File: config.mk
export PLATFORM = asap7
export DESIGN_NAME = mac_dot_engine
export DESIGN_NICKNAME = d
export VERILOG_FILES = /design/src/rtl/mac_dot_engine.sv
export SDC_FILE = /design/constraint.sdc
export NUM_CORES = 1
export LEC_CHECK = 0
export BUFFER_PORTS_ARGS = -buffer_cell BUFx2_ASAP7_75t_R
export CELL_PAD_IN_SITES_DETAIL_PLACEMENT = 0
export CELL_PAD_IN_SITES_GLOBAL_PLACEMENT = 1
export CORE_ASPECT_RATIO = 0.8
export CORE_MARGIN = 1
export CORE_UTILIZATION = 50
export CORNER = WC
export CTS_CLUSTER_DIAMETER = 30
export DETAILED_ROUTE_END_ITERATION = 12
export PLACE_DENSITY = 0.89
export REMOVE_ABC_BUFFERS = 1
export SYNTH_ARGS = -nofsm -noshare
export SYNTH_HDL_FRONTEND = slang
export SYNTH_SLANG_ARGS = --single-unit
export TNS_END_PERCENT = 30
File: constraint.sdc
# times in ps, capacitances in fF
create_clock -name clk -period 1950 [get_ports clk]
set_input_delay 97.5 -clock clk [delete_from_list [all_inputs] [get_ports clk]]
set_output_delay 97.5 -clock clk [all_outputs]
set_load 5 [all_outputs]
File: src/rtl/mac_dot_engine.sv
// mac_dot_engine
// ----------------------------------------------------------------------------
// LANES-wide dot-product engine that accumulates one dot product per accepted
// beat over a programmed job length. Operands can be signed or unsigned. The
// mode is latched at Start. Accumulation saturates and raises a sticky Ovf.
//
// Handshake: an operand beat transfers on a rising edge where
// In_valid && In_ready (and Clr is low). In_ready depends on state only and is
// high only in RUN. The producer may hold In_valid low for any number of
// cycles, and the engine waits for it.
//
// Ports
//   clk, rst_n  clock (rising edge), asynchronous active-low reset
//   Start       pulse: begin a job (honoured in IDLE/DONE), samples Len, Signed
//   Len         number of beats in the job (0 allowed)
//   Signed      1 = two's-complement operands, 0 = unsigned
//   Clr         synchronous clear/abort, wins over Start
//   In_valid    operand beat valid
//   In_ready    engine accepts a beat (RUN only)
//   Ain, Bin    lane operands, lane 0 in the LSBs
//   Cout        accumulator register (final when Out_valid=1)
//   Out_valid   result final, held while in DONE
//   Ovf         sticky saturation flag
//   Busy        high in RUN or DRAIN
//   dbg_state   current FSM state (0 IDLE, 1 RUN, 2 DRAIN, 3 DONE)
// ----------------------------------------------------------------------------
module mac_dot_engine #(
  parameter int DATA_WIDTH = 8,
  parameter int LANES      = 4,
  parameter int ACC_WIDTH  = 3*DATA_WIDTH+2,
  parameter int LEN_WIDTH  = 8
) (
  input  logic                        clk,
  input  logic                        rst_n,
  input  logic                        Start,
  input  logic [LEN_WIDTH-1:0]        Len,
  input  logic                        Signed,
  input  logic                        Clr,
  input  logic                        In_valid,
  output logic                        In_ready,
  input  logic [LANES*DATA_WIDTH-1:0] Ain,
  input  logic [LANES*DATA_WIDTH-1:0] Bin,
  output logic [ACC_WIDTH-1:0]        Cout,
  output logic                        Out_valid,
  output logic                        Ovf,
  output logic                        Busy,
  output logic [1:0]                  dbg_state
);

  localparam int PW = 2*DATA_WIDTH;
  // Full-precision width of acc + adder tree, wide enough that nothing wraps
  // before the clamp decision.
  localparam int FW = ACC_WIDTH + $clog2(LANES) + 2;

  typedef enum logic [1:0] {
    S_IDLE  = 2'd0,
    S_RUN   = 2'd1,
    S_DRAIN = 2'd2,
    S_DONE  = 2'd3
  } state_t;

  state_t                     state, state_nx;
  logic [LEN_WIDTH-1:0]       len_q;
  logic [LEN_WIDTH-1:0]       cnt_q;
  logic                       sgn_q;
  logic                       s1_valid;
  logic [LANES-1:0][PW-1:0]   prod_q;
  logic [LANES-1:0][PW-1:0]   prod_d;
  logic [ACC_WIDTH-1:0]       acc_q;
  logic [ACC_WIDTH-1:0]       acc_nx;
  logic                       ovf_q;
  logic                       sat;
  logic                       zhold_q;   // keeps a Len=0 job in DRAIN for two cycles
  logic [FW-1:0]              sum_full;

  logic accept;
  logic start_ok;
  logic last_accept;

  assign accept      = (state == S_RUN) && In_valid && !Clr;
  assign start_ok    = Start && !Clr && ((state == S_IDLE) || (state == S_DONE));
  assign last_accept = accept && ((cnt_q + LEN_WIDTH'(1)) == len_q);

  // Next-state logic
  always_comb begin
    state_nx = state;
    case (state)
      S_IDLE, S_DONE: begin
        if (start_ok) state_nx = (Len != '0) ? S_RUN : S_DRAIN;
      end
      S_RUN: begin
        if (last_accept) state_nx = S_DRAIN;
      end
      S_DRAIN: begin
        // The last beat retires on the edge after its accept; leave once
        // stage 1 is empty.
        if (!s1_valid && !zhold_q) state_nx = S_DONE;
      end
      default: state_nx = S_IDLE;
    endcase
    if (Clr) state_nx = S_IDLE;
  end

  // Stage-1 products. Both operands are extended to PW bits under the
  // latched mode. The low PW bits of that product are exact for both
  // signed and unsigned.
  always_comb begin
    prod_d = '0;
    for (int l = 0; l < LANES; l++) begin
      logic [DATA_WIDTH-1:0] a;
      logic [DATA_WIDTH-1:0] b;
      logic [PW-1:0]         ea;
      logic [PW-1:0]         eb;
      a  = Ain[l*DATA_WIDTH +: DATA_WIDTH];
      b  = Bin[l*DATA_WIDTH +: DATA_WIDTH];
      ea = sgn_q ? {{DATA_WIDTH{a[DATA_WIDTH-1]}}, a} : {{DATA_WIDTH{1'b0}}, a};
      eb = sgn_q ? {{DATA_WIDTH{b[DATA_WIDTH-1]}}, b} : {{DATA_WIDTH{1'b0}}, b};
      prod_d[l] = ea * eb;
    end
  end

  // Stage-2 adder tree, accumulate and saturate
  always_comb begin
    sum_full = sgn_q ? {{(FW-ACC_WIDTH){acc_q[ACC_WIDTH-1]}}, acc_q}
                     : {{(FW-ACC_WIDTH){1'b0}}, acc_q};
    for (int l = 0; l < LANES; l++) begin
      logic [PW-1:0] pe;
      pe = prod_q[l];
      sum_full = sum_full + (sgn_q ? {{(FW-PW){pe[PW-1]}}, pe}
                                   : {{(FW-PW){1'b0}}, pe});
    end
    acc_nx = sum_full[ACC_WIDTH-1:0];
    sat    = 1'b0;
    if (sgn_q) begin
      // Fits iff bits [FW-1:ACC_WIDTH-1] are all equal.
      if (!sum_full[FW-1] && (|sum_full[FW-2:ACC_WIDTH-1])) begin
        acc_nx = {1'b0, {(ACC_WIDTH-1){1'b1}}};
        sat    = 1'b1;
      end else if (sum_full[FW-1] && !(&sum_full[FW-2:ACC_WIDTH-1])) begin
        acc_nx = {1'b1, {(ACC_WIDTH-1){1'b0}}};
        sat    = 1'b1;
      end
    end else if (|sum_full[FW-1:ACC_WIDTH]) begin
      acc_nx = {ACC_WIDTH{1'b1}};
      sat    = 1'b1;
    end
  end

  always_ff @(posedge clk or negedge rst_n) begin
    if (!rst_n) begin
      state    <= S_IDLE;
      len_q    <= '0;
      cnt_q    <= '0;
      sgn_q    <= 1'b0;
      s1_valid <= 1'b0;
      prod_q   <= '0;
      acc_q    <= '0;
      ovf_q    <= 1'b0;
      zhold_q  <= 1'b0;
    end else begin
      state <= state_nx;
      if (Clr) begin
        cnt_q    <= '0;
        s1_valid <= 1'b0;
        acc_q    <= '0;
        ovf_q    <= 1'b0;
        zhold_q  <= 1'b0;
      end else begin
        s1_valid <= accept;
        if (accept) begin
          prod_q <= prod_d;
          cnt_q  <= cnt_q + LEN_WIDTH'(1);
        end
        if (s1_valid) begin
          acc_q <= acc_nx;
          if (sat) ovf_q <= 1'b1;
        end
        // Start is only honoured in IDLE/DONE where the pipeline is empty,
        // so it never collides with an accept or a retire.
        if (start_ok) begin
          len_q   <= Len;
          sgn_q   <= Signed;
          cnt_q   <= '0;
          acc_q   <= '0;
          ovf_q   <= 1'b0;
          zhold_q <= (Len == '0);
        end else begin
          zhold_q <= 1'b0;
        end
      end
    end
  end

  assign In_ready  = (state == S_RUN);
  assign Busy      = (state == S_RUN) || (state == S_DRAIN);
  assign Out_valid = (state == S_DONE);
  assign Cout      = acc_q;
  assign Ovf       = ovf_q;
  assign dbg_state = state;

endmodule

* Yosys cells after proc, flatten, opt, wreduce, memory -nomap -nowiden
Cells that the tools add are included.
Operators by class: $add $sub $neg 5, multiply operators 4, eq/ne operators 7, mux-type cells 40, bitwise logic cells 1, reduce and logical (&&, ||, !) cells 29
Operator list (number):
- 26-bit 2-to-1 mux | 7
- 30-bit 2-to-1 mux | 5
- 16-bit 2-to-1 mux | 8
- 30-bit adder | 4
- 16-bit by 16-bit multiplier with 16-bit output | 4
- 8-bit 2-to-1 mux | 3
- 1-bit 2-to-1 mux | 11
- 2-bit 2-to-1 mux | 5
- 3-bit nonzero test | 3
- 8-bit by 1-bit adder with 8-bit output (second input constant) | 1
- 8-bit equality test | 1
- 1-bit logical AND | 8
- 8-bit zero test | 1
- 8-bit nonzero test | 1
- 4-bit OR reduction | 2
- 3-bit != test (second input constant) | 2
- 2-bit one-hot mux with 3 select lines | 1
- 2-bit AND reduction | 3
- 1-bit zero test | 5
- 2-bit equality test (second input constant) | 2
- 4-bit AND reduction | 1
- 3-bit by 2-bit != test with 1-bit output (second input constant) | 1
- 3-bit AND reduction | 1
- 2-bit by 1-bit equality test with 1-bit output (second input constant) | 1
- other kinds (4) | 5
Word-level totals: bits in registers 112, input bits 78, output and inout port bits 32, word-level logic and storage cells 98

* Longest topological paths before layout
Gate-level depths: netlist (run 1).
word-level depth 15, mapped depth 28, gate-level depth less buffers 25

* Least setup slack after synthesis (run 1)
Ideal clock, no wire load.
path type reg2reg, start register sgn_q, end register prod_q[47] in the netlist's numbering, setup time 34.7 ps, data arrival time 1525.1 ps, required time 1915.3 ps, setup slack 390.2 ps, cell stages (with the launch flop) 24, path buffers 6, period minus slack after synthesis 1559.8 ps, cells stage by stage DFFASRHQNx1 BUFx3 INVx1 BUFx2 BUFx2 BUFx2 BUFx2 BUFx2 AND3x1 INVx1 FAx1 FAx1 FAx1 XNOR2x2 FAx1 INVx1 FAx1 MAJx2 MAJx2 MAJx2 MAJx2 MAJx2 XNOR2x2 AO21x1
Between the ends: longest elaborated chain between the ends 2, elaborated cells between the ends (all ways) 3, those cells by class mul (1); mux (2)
RTL lines:
- from (decl) | RTL line 65 | logic sgn_q;
- from (signal assigned) | RTL line 182 | sgn_q <= Signed;
- 16-bit 2-to-1 mux, on equally long branches | RTL line 116, 117
- 16-bit by 16-bit multiplier with 16-bit output (*) | RTL line 118 | prod_d[l] = ea * eb;
- to (signal assigned) | RTL line 171 | prod_q <= prod_d;
- to (decl) | RTL line 67 | logic [LANES-1:0][PW-1:0] prod_q;
Mark *: on every way between the ends. The rest lies on a longest branch, timed or not. A chain may end at the register's enable or synchronous reset.

* Worst setup path in the final report (run 1)
start register sgn_q, end register prod_q[63] in the netlist's numbering
Same word-level chain as after synthesis.

==> results of run 1 <==
state kept, by name, summed over array words and instances (netlist names):
| name | flops |
|---|---|
| len_q | 8 |
| zhold_q | 1 |
| sgn_q | 1 |
| cnt_q | 8 |
| dbg_state | 2 |
| Cout | 26 |
| Ovf | 1 |
| s1_valid | 1 |
| prod_q | 64 |
routing by layer:
metal  up-vias  track usage, %  wire length (um)
M2       12560           25.17              2289
M1        7645               -                 -
M4          96           1.938               706
M3        1340           21.48              3227
M5           2           1.623               118
M6           2               0                 0
M7           -               0                 3
critical path, stage by stage (launching register included):
cell and delay (ps):
DFFASRHQNx1 120, INVx3 80, BUFx3 106, AND3x1 73
FAx1 82, INVx1 30, FAx1 66, INVx1 30
FAx1 110, XOR2x2 74, FAx1 68, INVx1 36
FAx1 146, AO22x1 69, OA22x2 46, MAJx2 46
MAJx2 48, MAJx2 45, MAJx2 44, XNOR2x2 43
OA21x2 29
through the flow:
step,std cells,worst slack [ps],instance area (um^2),utilization (%)
CTS,3035,533.1,338.0,52.17
finish,3035,530.8,338.0,52.17
floorplan,2690,120.1,320.7,-
detailed placement,3021,539.1,335.8,51.83
global route,3035,465.7,338.0,52.17
global placement,3021,557.4,335.8,51.83
area by class of cell:
type	count	area (um^2)	area share [%]
inverters	549	24.09	7.126
flip-flops and latches	112	42.46	12.56
repair buffers	120	8.850	2.618
clock buffers	10	1.648	0.4874
well taps	211	6.153	1.820
tie cells	112	4.899	1.449
clock inverters	4	0.5978	0.1768
multi-input cells	1917	249.3	73.76
cells by family (layout without fill, tap and decap cells):
family | Yosys count | after routing | share of synthesized area (%)
flops | 112 | 112 | 12.97
buf+inv | 700 | 683 | 10.82
compound gates | 306 | 306 | 10.72
fa+ha+maj | 441 | 441 | 25.03
xor+xnor | 403 | 403 | 19.76
other cells | 1 | 112 | 0.01337
simple gates | 767 | 767 | 20.68
placed cells by master, fill, tap and decap left out, types with 75 or more instances in the layout:
master | netlist | final
BUFx2 | 146 | 116
XNOR2x2 | 282 | 282
AO21x1 | 75 | 75
NAND2x1 | 151 | 151
OA21x2 | 96 | 96
DFFASRHQNx1 | 112 | 112
XOR2x2 | 119 | 119
TIEHIx1 | 1 | 112
FAx1 | 330 | 330
AND3x1 | 111 | 111
INVx1 | 549 | 547
AND2x2 | 324 | 324
MAJx2 | 111 | 111
worst paths after layout:
path	startpoint	endpoint	slack [ps]	depth (start not counted)
worst min-delay path	Len[0]	len_q[0]	44	2
min in group asynchronous	rst_n	len_q[5]	47	1
worst max-delay path	sgn_q	prod_q[63]	531	20
max in group asynchronous	rst_n	Cout[12]	1697	2
worst min register to register	prod_q[61]	prod_q[61]	103	2
worst max register to register	sgn_q	prod_q[63]	531	20
==> results, run 1 <==
- The run finished with clean final reports.
- In this run the remaining antenna-violating nets after routing total 0.
- The congestion estimate from routability-driven global placement came to 0.6157.
- The top cell type by area accounts for ~21% of the synthesized area.
- The post-CTS repair timing setup buffer count is 0.
- The number of distinct library cells after synthesis is 44.
- The total negative slack is 0 ps.
- In this run the cell area of the synthesized design comes to between 300 and 400 um^2.
- The number of clock buffers added by TritonCTS is 9.
- The boundary pin count is 110.
- The first-pass GRT wire length is between 10 and 15 mm.
- The H-tree was split into 3 levels.
- The post-route netlist has between 40% and 50% of its cells at a drive strength greater than 1.
- The effective utilization at floorplan is 50.51%.
- Sorting the synthesized cells by how often they occur yields INVx1, FAx1, AND2x2.
- The maximum number of pins on one net before global-route repair is between 70 and 80.
- In the routed design, unresolved DRC markers number 0.
- The worst pin sits at a relative slew slack of under 10%.
- The die span in y is ~25 um.
- Timing would allow up to 704.6 MHz.
- The floorplan step set the die width to between 30 and 40 um.
- For the final database, setup skew stands at 5.742 ps.
- In the synthesized netlist, the number of instances is 2730.
- The clock transition at the registers of the reported paths is 31 ps.
- The total count of max-transition violations in the final report is 0.
- Among all flip-flop cells after synthesis, the most frequent one is DFFASRHQNx1.
- The critical path in this run is classified as reg2reg.
- The HPWL after detailed placement is 5.253 mm.
- The number of max-capacitance violations reported is 0.
- Gates resized during post-CTS repair numbered 0.
- The detailed-route via count is between 20000 and 25000.
- The number of rows in the core area is 84.
- The sink count of the clock tree is about 110.
- For the worst-skew pair, the clock arrives at the later sink with an insertion delay of 83 ps.
- The category of the worst setup path capture point is a flop.
- Dividing the detail-routed wire length by the instance count gives around 2.1 um.
- The number of global-route vias before repair is approximately 21000.
- The filler cells instantiated in the layout total roughly 3400.
- The top fanout value on the critical path is 34.
- The deepest clock path buffer count is 2.
- The detailed-routing iteration count for the pre-antenna-repair pass is 4.
- The layout-stage area growth over the synthesis result is 3.293%.
- In the finished design, the share of the clock period the worst path needs comes to 72.78%.
- The final setup violation count is 0.
- The wire length reported by the detailed router is about 6.3 mm.
- TritonCTS built the clock tree.
- The number of hold buffers added after CTS was 0.
- After synthesis, the cell types taking the most area are FAx1, XNOR2x2, DFFASRHQNx1, AND2x2, INVx1.
- The count of buffers added on input and output ports is between 100 and 150.
- The die covers 761.4 um^2.
- The startpoint type of the worst setup path is a flop.
- The synthesized design contains ~110 register bits.
- The biggest area contributor in the post-synthesis netlist is FAx1.
- By instance count, the leading cell after synthesis is INVx1.
- For the finished layout, the period the worst path requires is approximately 1400 ps.
- The final hold slack is ~44 ps.
- The number of endpoints with negative hold slack in the final report is 0.
- The ratio of routed vias to standard cells is 7.132.
- The share of synthesized area occupied by flip-flops and latches is approximately an eighth.
- The root buffer cell chosen for the clock tree is BUFx8.
- Global routing used 10.34% of the available tracks across all layers.
- The data required time of the critical path is ~2000 ps.
- At the worst endpoint, the arrival time is 1478 ps.
- After synthesis, the mean cell area works out to approximately 0.12 um^2.
- The number of diodes added for antenna fixing is 0.
- For the pin with the worst max-slew slack, the measured transition is ~300 ps.
- The detailed router finished its first iteration with 490 violations.
- The net count of the finished layout is about 3200.
- The path class of the tightest hold or removal check is in2reg.
- The synthesis warning total is 1.
- The share of synthesized flip-flops with an asynchronous set or reset is 100.0%.
- Setup repair after global routing left no endpoint under its margin.
- The placeable core region is about 650 um^2.
- After global routing the overflow that remains totals 0.
Power of run 1 is not shown: default switching activity piles up to over one toggle a cycle in this logic, so the estimate is an artifact.
==> inputs of run 2 (changes only) <==
Settings changed: ABC_AREA set to 1, PLACE_DENSITY 0.89 to 0.9.
Clock period 1950 ps to 1330 ps, I/O delays scaled along.
==> results, run 2 <==
- The number of buffers and inverters on the critical path is 7.
- In the layout the commonest cells are INVx1, FAx1, XOR2x2.
- For this run, the leading register cell type out of synthesis is DFFASRHQNx1.
- The first-pass GRT wire length is 10.45 mm.
- No sink is reached through more buffers than the 2 on the longest clock path.
- The time the final worst path needs with I/O delays and setup is between 1000 and 1500 ps.
- The fmax is a little under 800 MHz.
- The placeable core region is around 660 um^2.
- The synthesized area is 335.7 um^2.
- The effective utilization at floorplan is approximately half.
- Clock-pin slew was measured on the worst setup and hold paths at roughly 32 ps.
- The clock reaches the later pin of the worst-skew pair after around 89 ps.
- Entering global routing, the biggest net connects 67 pins.
- The clock tree from TritonCTS is done.
- The launch instance of the worst register-to-register path is sgn_q.
- The total count of max-transition violations in the final report is 0.
- The die span in y is about 25 um.
- The die outline area is approximately 780 um^2.
- The number of distinct library cells after synthesis is 43.
- The origin of the worst setup path is sgn_q.
- A synthesized cell averages approximately 0.12 um^2.
- The cell type of the slowest stage on the worst timing path is FAx1.
- The share of synthesized area occupied by flip-flops and latches is 12.65%.
- The synthesis warning total is 1.
- The kind of cell with the highest combined delay on the critical path is adder cells.
- After synthesis, the cell types taking the most area are FAx1, XOR2x2, DFFASRHQNx1, INVx1, AND2x2.
- Dividing the detail-routed wire length by the instance count gives roughly 1.9 um.
- The number of standard cells after synthesis is between 2000 and 3000.
- Detailed placement finished with a half-perimeter wire length of ~5.4 mm.
- The number of rows in the core area is 85.
- The weighted congestion at the end of routability-driven global placement is about 0.60.
- The share of synthesized flip-flops with an asynchronous set or reset is between 90% and 100%.
- After filler insertion, the fill cell instance count of the layout stands at roughly 3500.
- The largest single stage delay on the critical path is approximately 130 ps.
- Yosys instantiated no cell more often than INVx1.
- The final-stage net count is 3464.
- Measured against its own limit, the worst slew margin works out to between 10% and 20%.
- In the synthesized netlist, the cells that appear most often are INVx1, FAx1, XOR2x2.
- The aggregate global routing overflow is 0.
- At the worst endpoint, the required time is approximately 1400 ps.
- The violation count after the first detailed-routing iteration is about 390.
- Counting the buffers created by CTS gives 9.
- The number of cells on the worst reg-to-reg path is 23.
- The critical setup path kind is reg2reg.
- In this run the register-to-register setup slack is 41 ps.
- The number of global-route vias before repair is roughly 22000.
- The all-layer global routing usage is 10.04%.
- The number of max-capacitance violations reported is 0.
- The number of flip-flops in the largest register is 64.
- The port buffer count is between 100 and 150.
- The category of the worst setup path capture point is a flop.
- The most numerous cell type found on the critical path is FAx1.
- The detailed-route via count is about 22000.
- The tightest min-delay check is of the in2async type.
- The run finished, with violations left.
- The fraction of layout instances using a drive strength above 1 is between 30% and 40%.
- The startpoint type of the worst setup path is a flop.
- The critical path goes through INVx4, BUFx6f, AND3x1, FAx1, XOR2x2, FAx1, FAx1, INVx1, FAx1, INVx1, FAx1, BUFx3, MAJx2, INVx1, NAND2x1, AOI21x1, NOR2x1, NAND2x1, AOI21x1, INVx1, AND3x1, OAI21x1, NAND2x1.
- The antenna violation net count after detailed routing is 0.
- Summed over its instances, the top area cell type makes up 20.07% of the synthesized netlist area.
- The H-tree was split into 3 levels.
- STA puts the critical path data arrival time at 1350 ps.
- Including well taps, the total number of placed cells is 3248.
- The ratio of routed vias to standard cells is approximately 6.7.
- In this run the clock root is driven by a BUFx8.
- The number of endpoints with negative hold slack in the final report is 6.
- The routed design has between 6 and 7 mm of wire.
- For this run, the number of standard cells in the final layout without fillers is approximately 3300.
- The layout-stage area growth over the synthesis result is 4.504%.
- Counting flops and latches in the post-synthesis netlist gives roughly 110.
- The transition time at the pin with the least slew margin is around 290 ps.
- The checks that failed: hold timing.
- Setup violations remaining at the end of the flow were counted as 0.
- In this run the worst path has a maximum fanout of 25.
- The register with the most flip-flops in the final layout is prod_q.
- The number of design rule violations left after detail routing is 0.
- Summed over all instances, the cell type with the most area after synthesis is FAx1.
- Setup repair after global routing could not meet its margin everywhere.
- Counting every sink on the clock net gives 112.
- 110 I/O pins were placed.
- The capture point of the worst reg-to-reg path is prod_q[63].
- 0 antenna diodes ended up in the layout.
- The most frequent standard cell in the layout excluding fill and tap cells is INVx1.
- The tightest hold path in the finished design has a slack of -1.501 ps.
- The die is 30.97 um wide.
- The number of hold buffers added after CTS is 0.
- The final critical path takes up ~97% of the cycle.
- Before antenna repair, the detailed router went through 4 iterations.
- Across the routed clock network, the largest skew measured is between 6 and 7 ps.
run 2: changes by cell type after synthesis, sizes merged, moves of 26 or more:
cell and change:
NAND2 +48, MAJ -92, OA21 -49, XNOR2 -198, XOR2 +169, OR3 -32, AO21 +26, NOR2 +181
OAI21 +75, AOI21 +79, AND3 -58, BUF -27, AND2 -42, INV +149
run 2: worst max-delay path by stage:
stage	slack, ps	end	cells after the start
after floorplan	-221	Cout[17]	18
after global placement	-23	prod_q[63]	24
after detailed placement	-41	prod_q[63]	24
after CTS	10	prod_q[63]	25
after global routing	-19	prod_q[63]	25
final	41	prod_q[63]	23
run 2: cell families (layout without fill, tap and decap cells):
kind of cell	count (synthesis)	in the layout	synth area share [%]
simple gates	846	846	23.10
buf+inv	822	858	12.12
compound gates	410	410	13.40
xor+xnor	374	374	17.90
fa+ha+maj	349	349	20.81
flops	112	112	12.65
other cells	1	112	0.01303
run 2: metrics by stage:
stage	setup TNS, ps	worst slack, ps	cell area (um^2)	utilization [%]
floorplan	-6425	-220.9	330.7	-
global placement	-23.41	-23.41	346.9	52.33
detailed placement	-40.70	-40.70	346.9	52.33
CTS	0	10.12	350.0	52.78
global route	-20.96	-18.64	350.8	52.91
finish	0	41.06	350.8	52.91
run 2: area by class of cell:
class / count / area [um^2] / area share [%]
Clock inverter: 6 / 1.137 / 0.3242
Inverter: 698 / 30.87 / 8.799
Tie cell: 112 / 4.899 / 1.397
Tap cell: 213 / 6.211 / 1.771
Clock buffer: 10 / 1.779 / 0.5071
Sequential cell: 112 / 42.46 / 12.10
Timing Repair Buffer: 144 / 10.91 / 3.109
Multi-Input combinational cell: 1979 / 252.5 / 71.99
run 2: per-layer routing:
layer	track usage, %	share of wire, %	vias up	wire [um]
M2	25.18	38	12680	2337
M5	1.341	1.6	2	102
M1	-	-	8058	-
M6	0	0	2	0
M7	0	0	-	0
M4	1.818	10	98	641
M3	20.44	50	1217	3144
run 2: worst register-to-register path: stages (launching register included):
cell and delay (ps):
DFFASRHQNx1 112, INVx4 47, BUFx6f 62, AND3x1 109
FAx1 131, XOR2x2 76, FAx1 106, FAx1 91
INVx1 35, FAx1 68, INVx1 29, FAx1 71
BUFx3 43, MAJx2 46, INVx1 16, NAND2x1 17
AOI21x1 28, NOR2x1 23, NAND2x1 30, AOI21x1 19
INVx1 22, AND3x1 42, OAI21x1 17, NAND2x1 23
run 2: repair_timing:
item	CTS	global route
setup buffers	1	9
pin swaps	2	14
endpoints found under the setup margin	1	27
gates resized for setup	1	3
Power of run 2 is left out for the same reason.
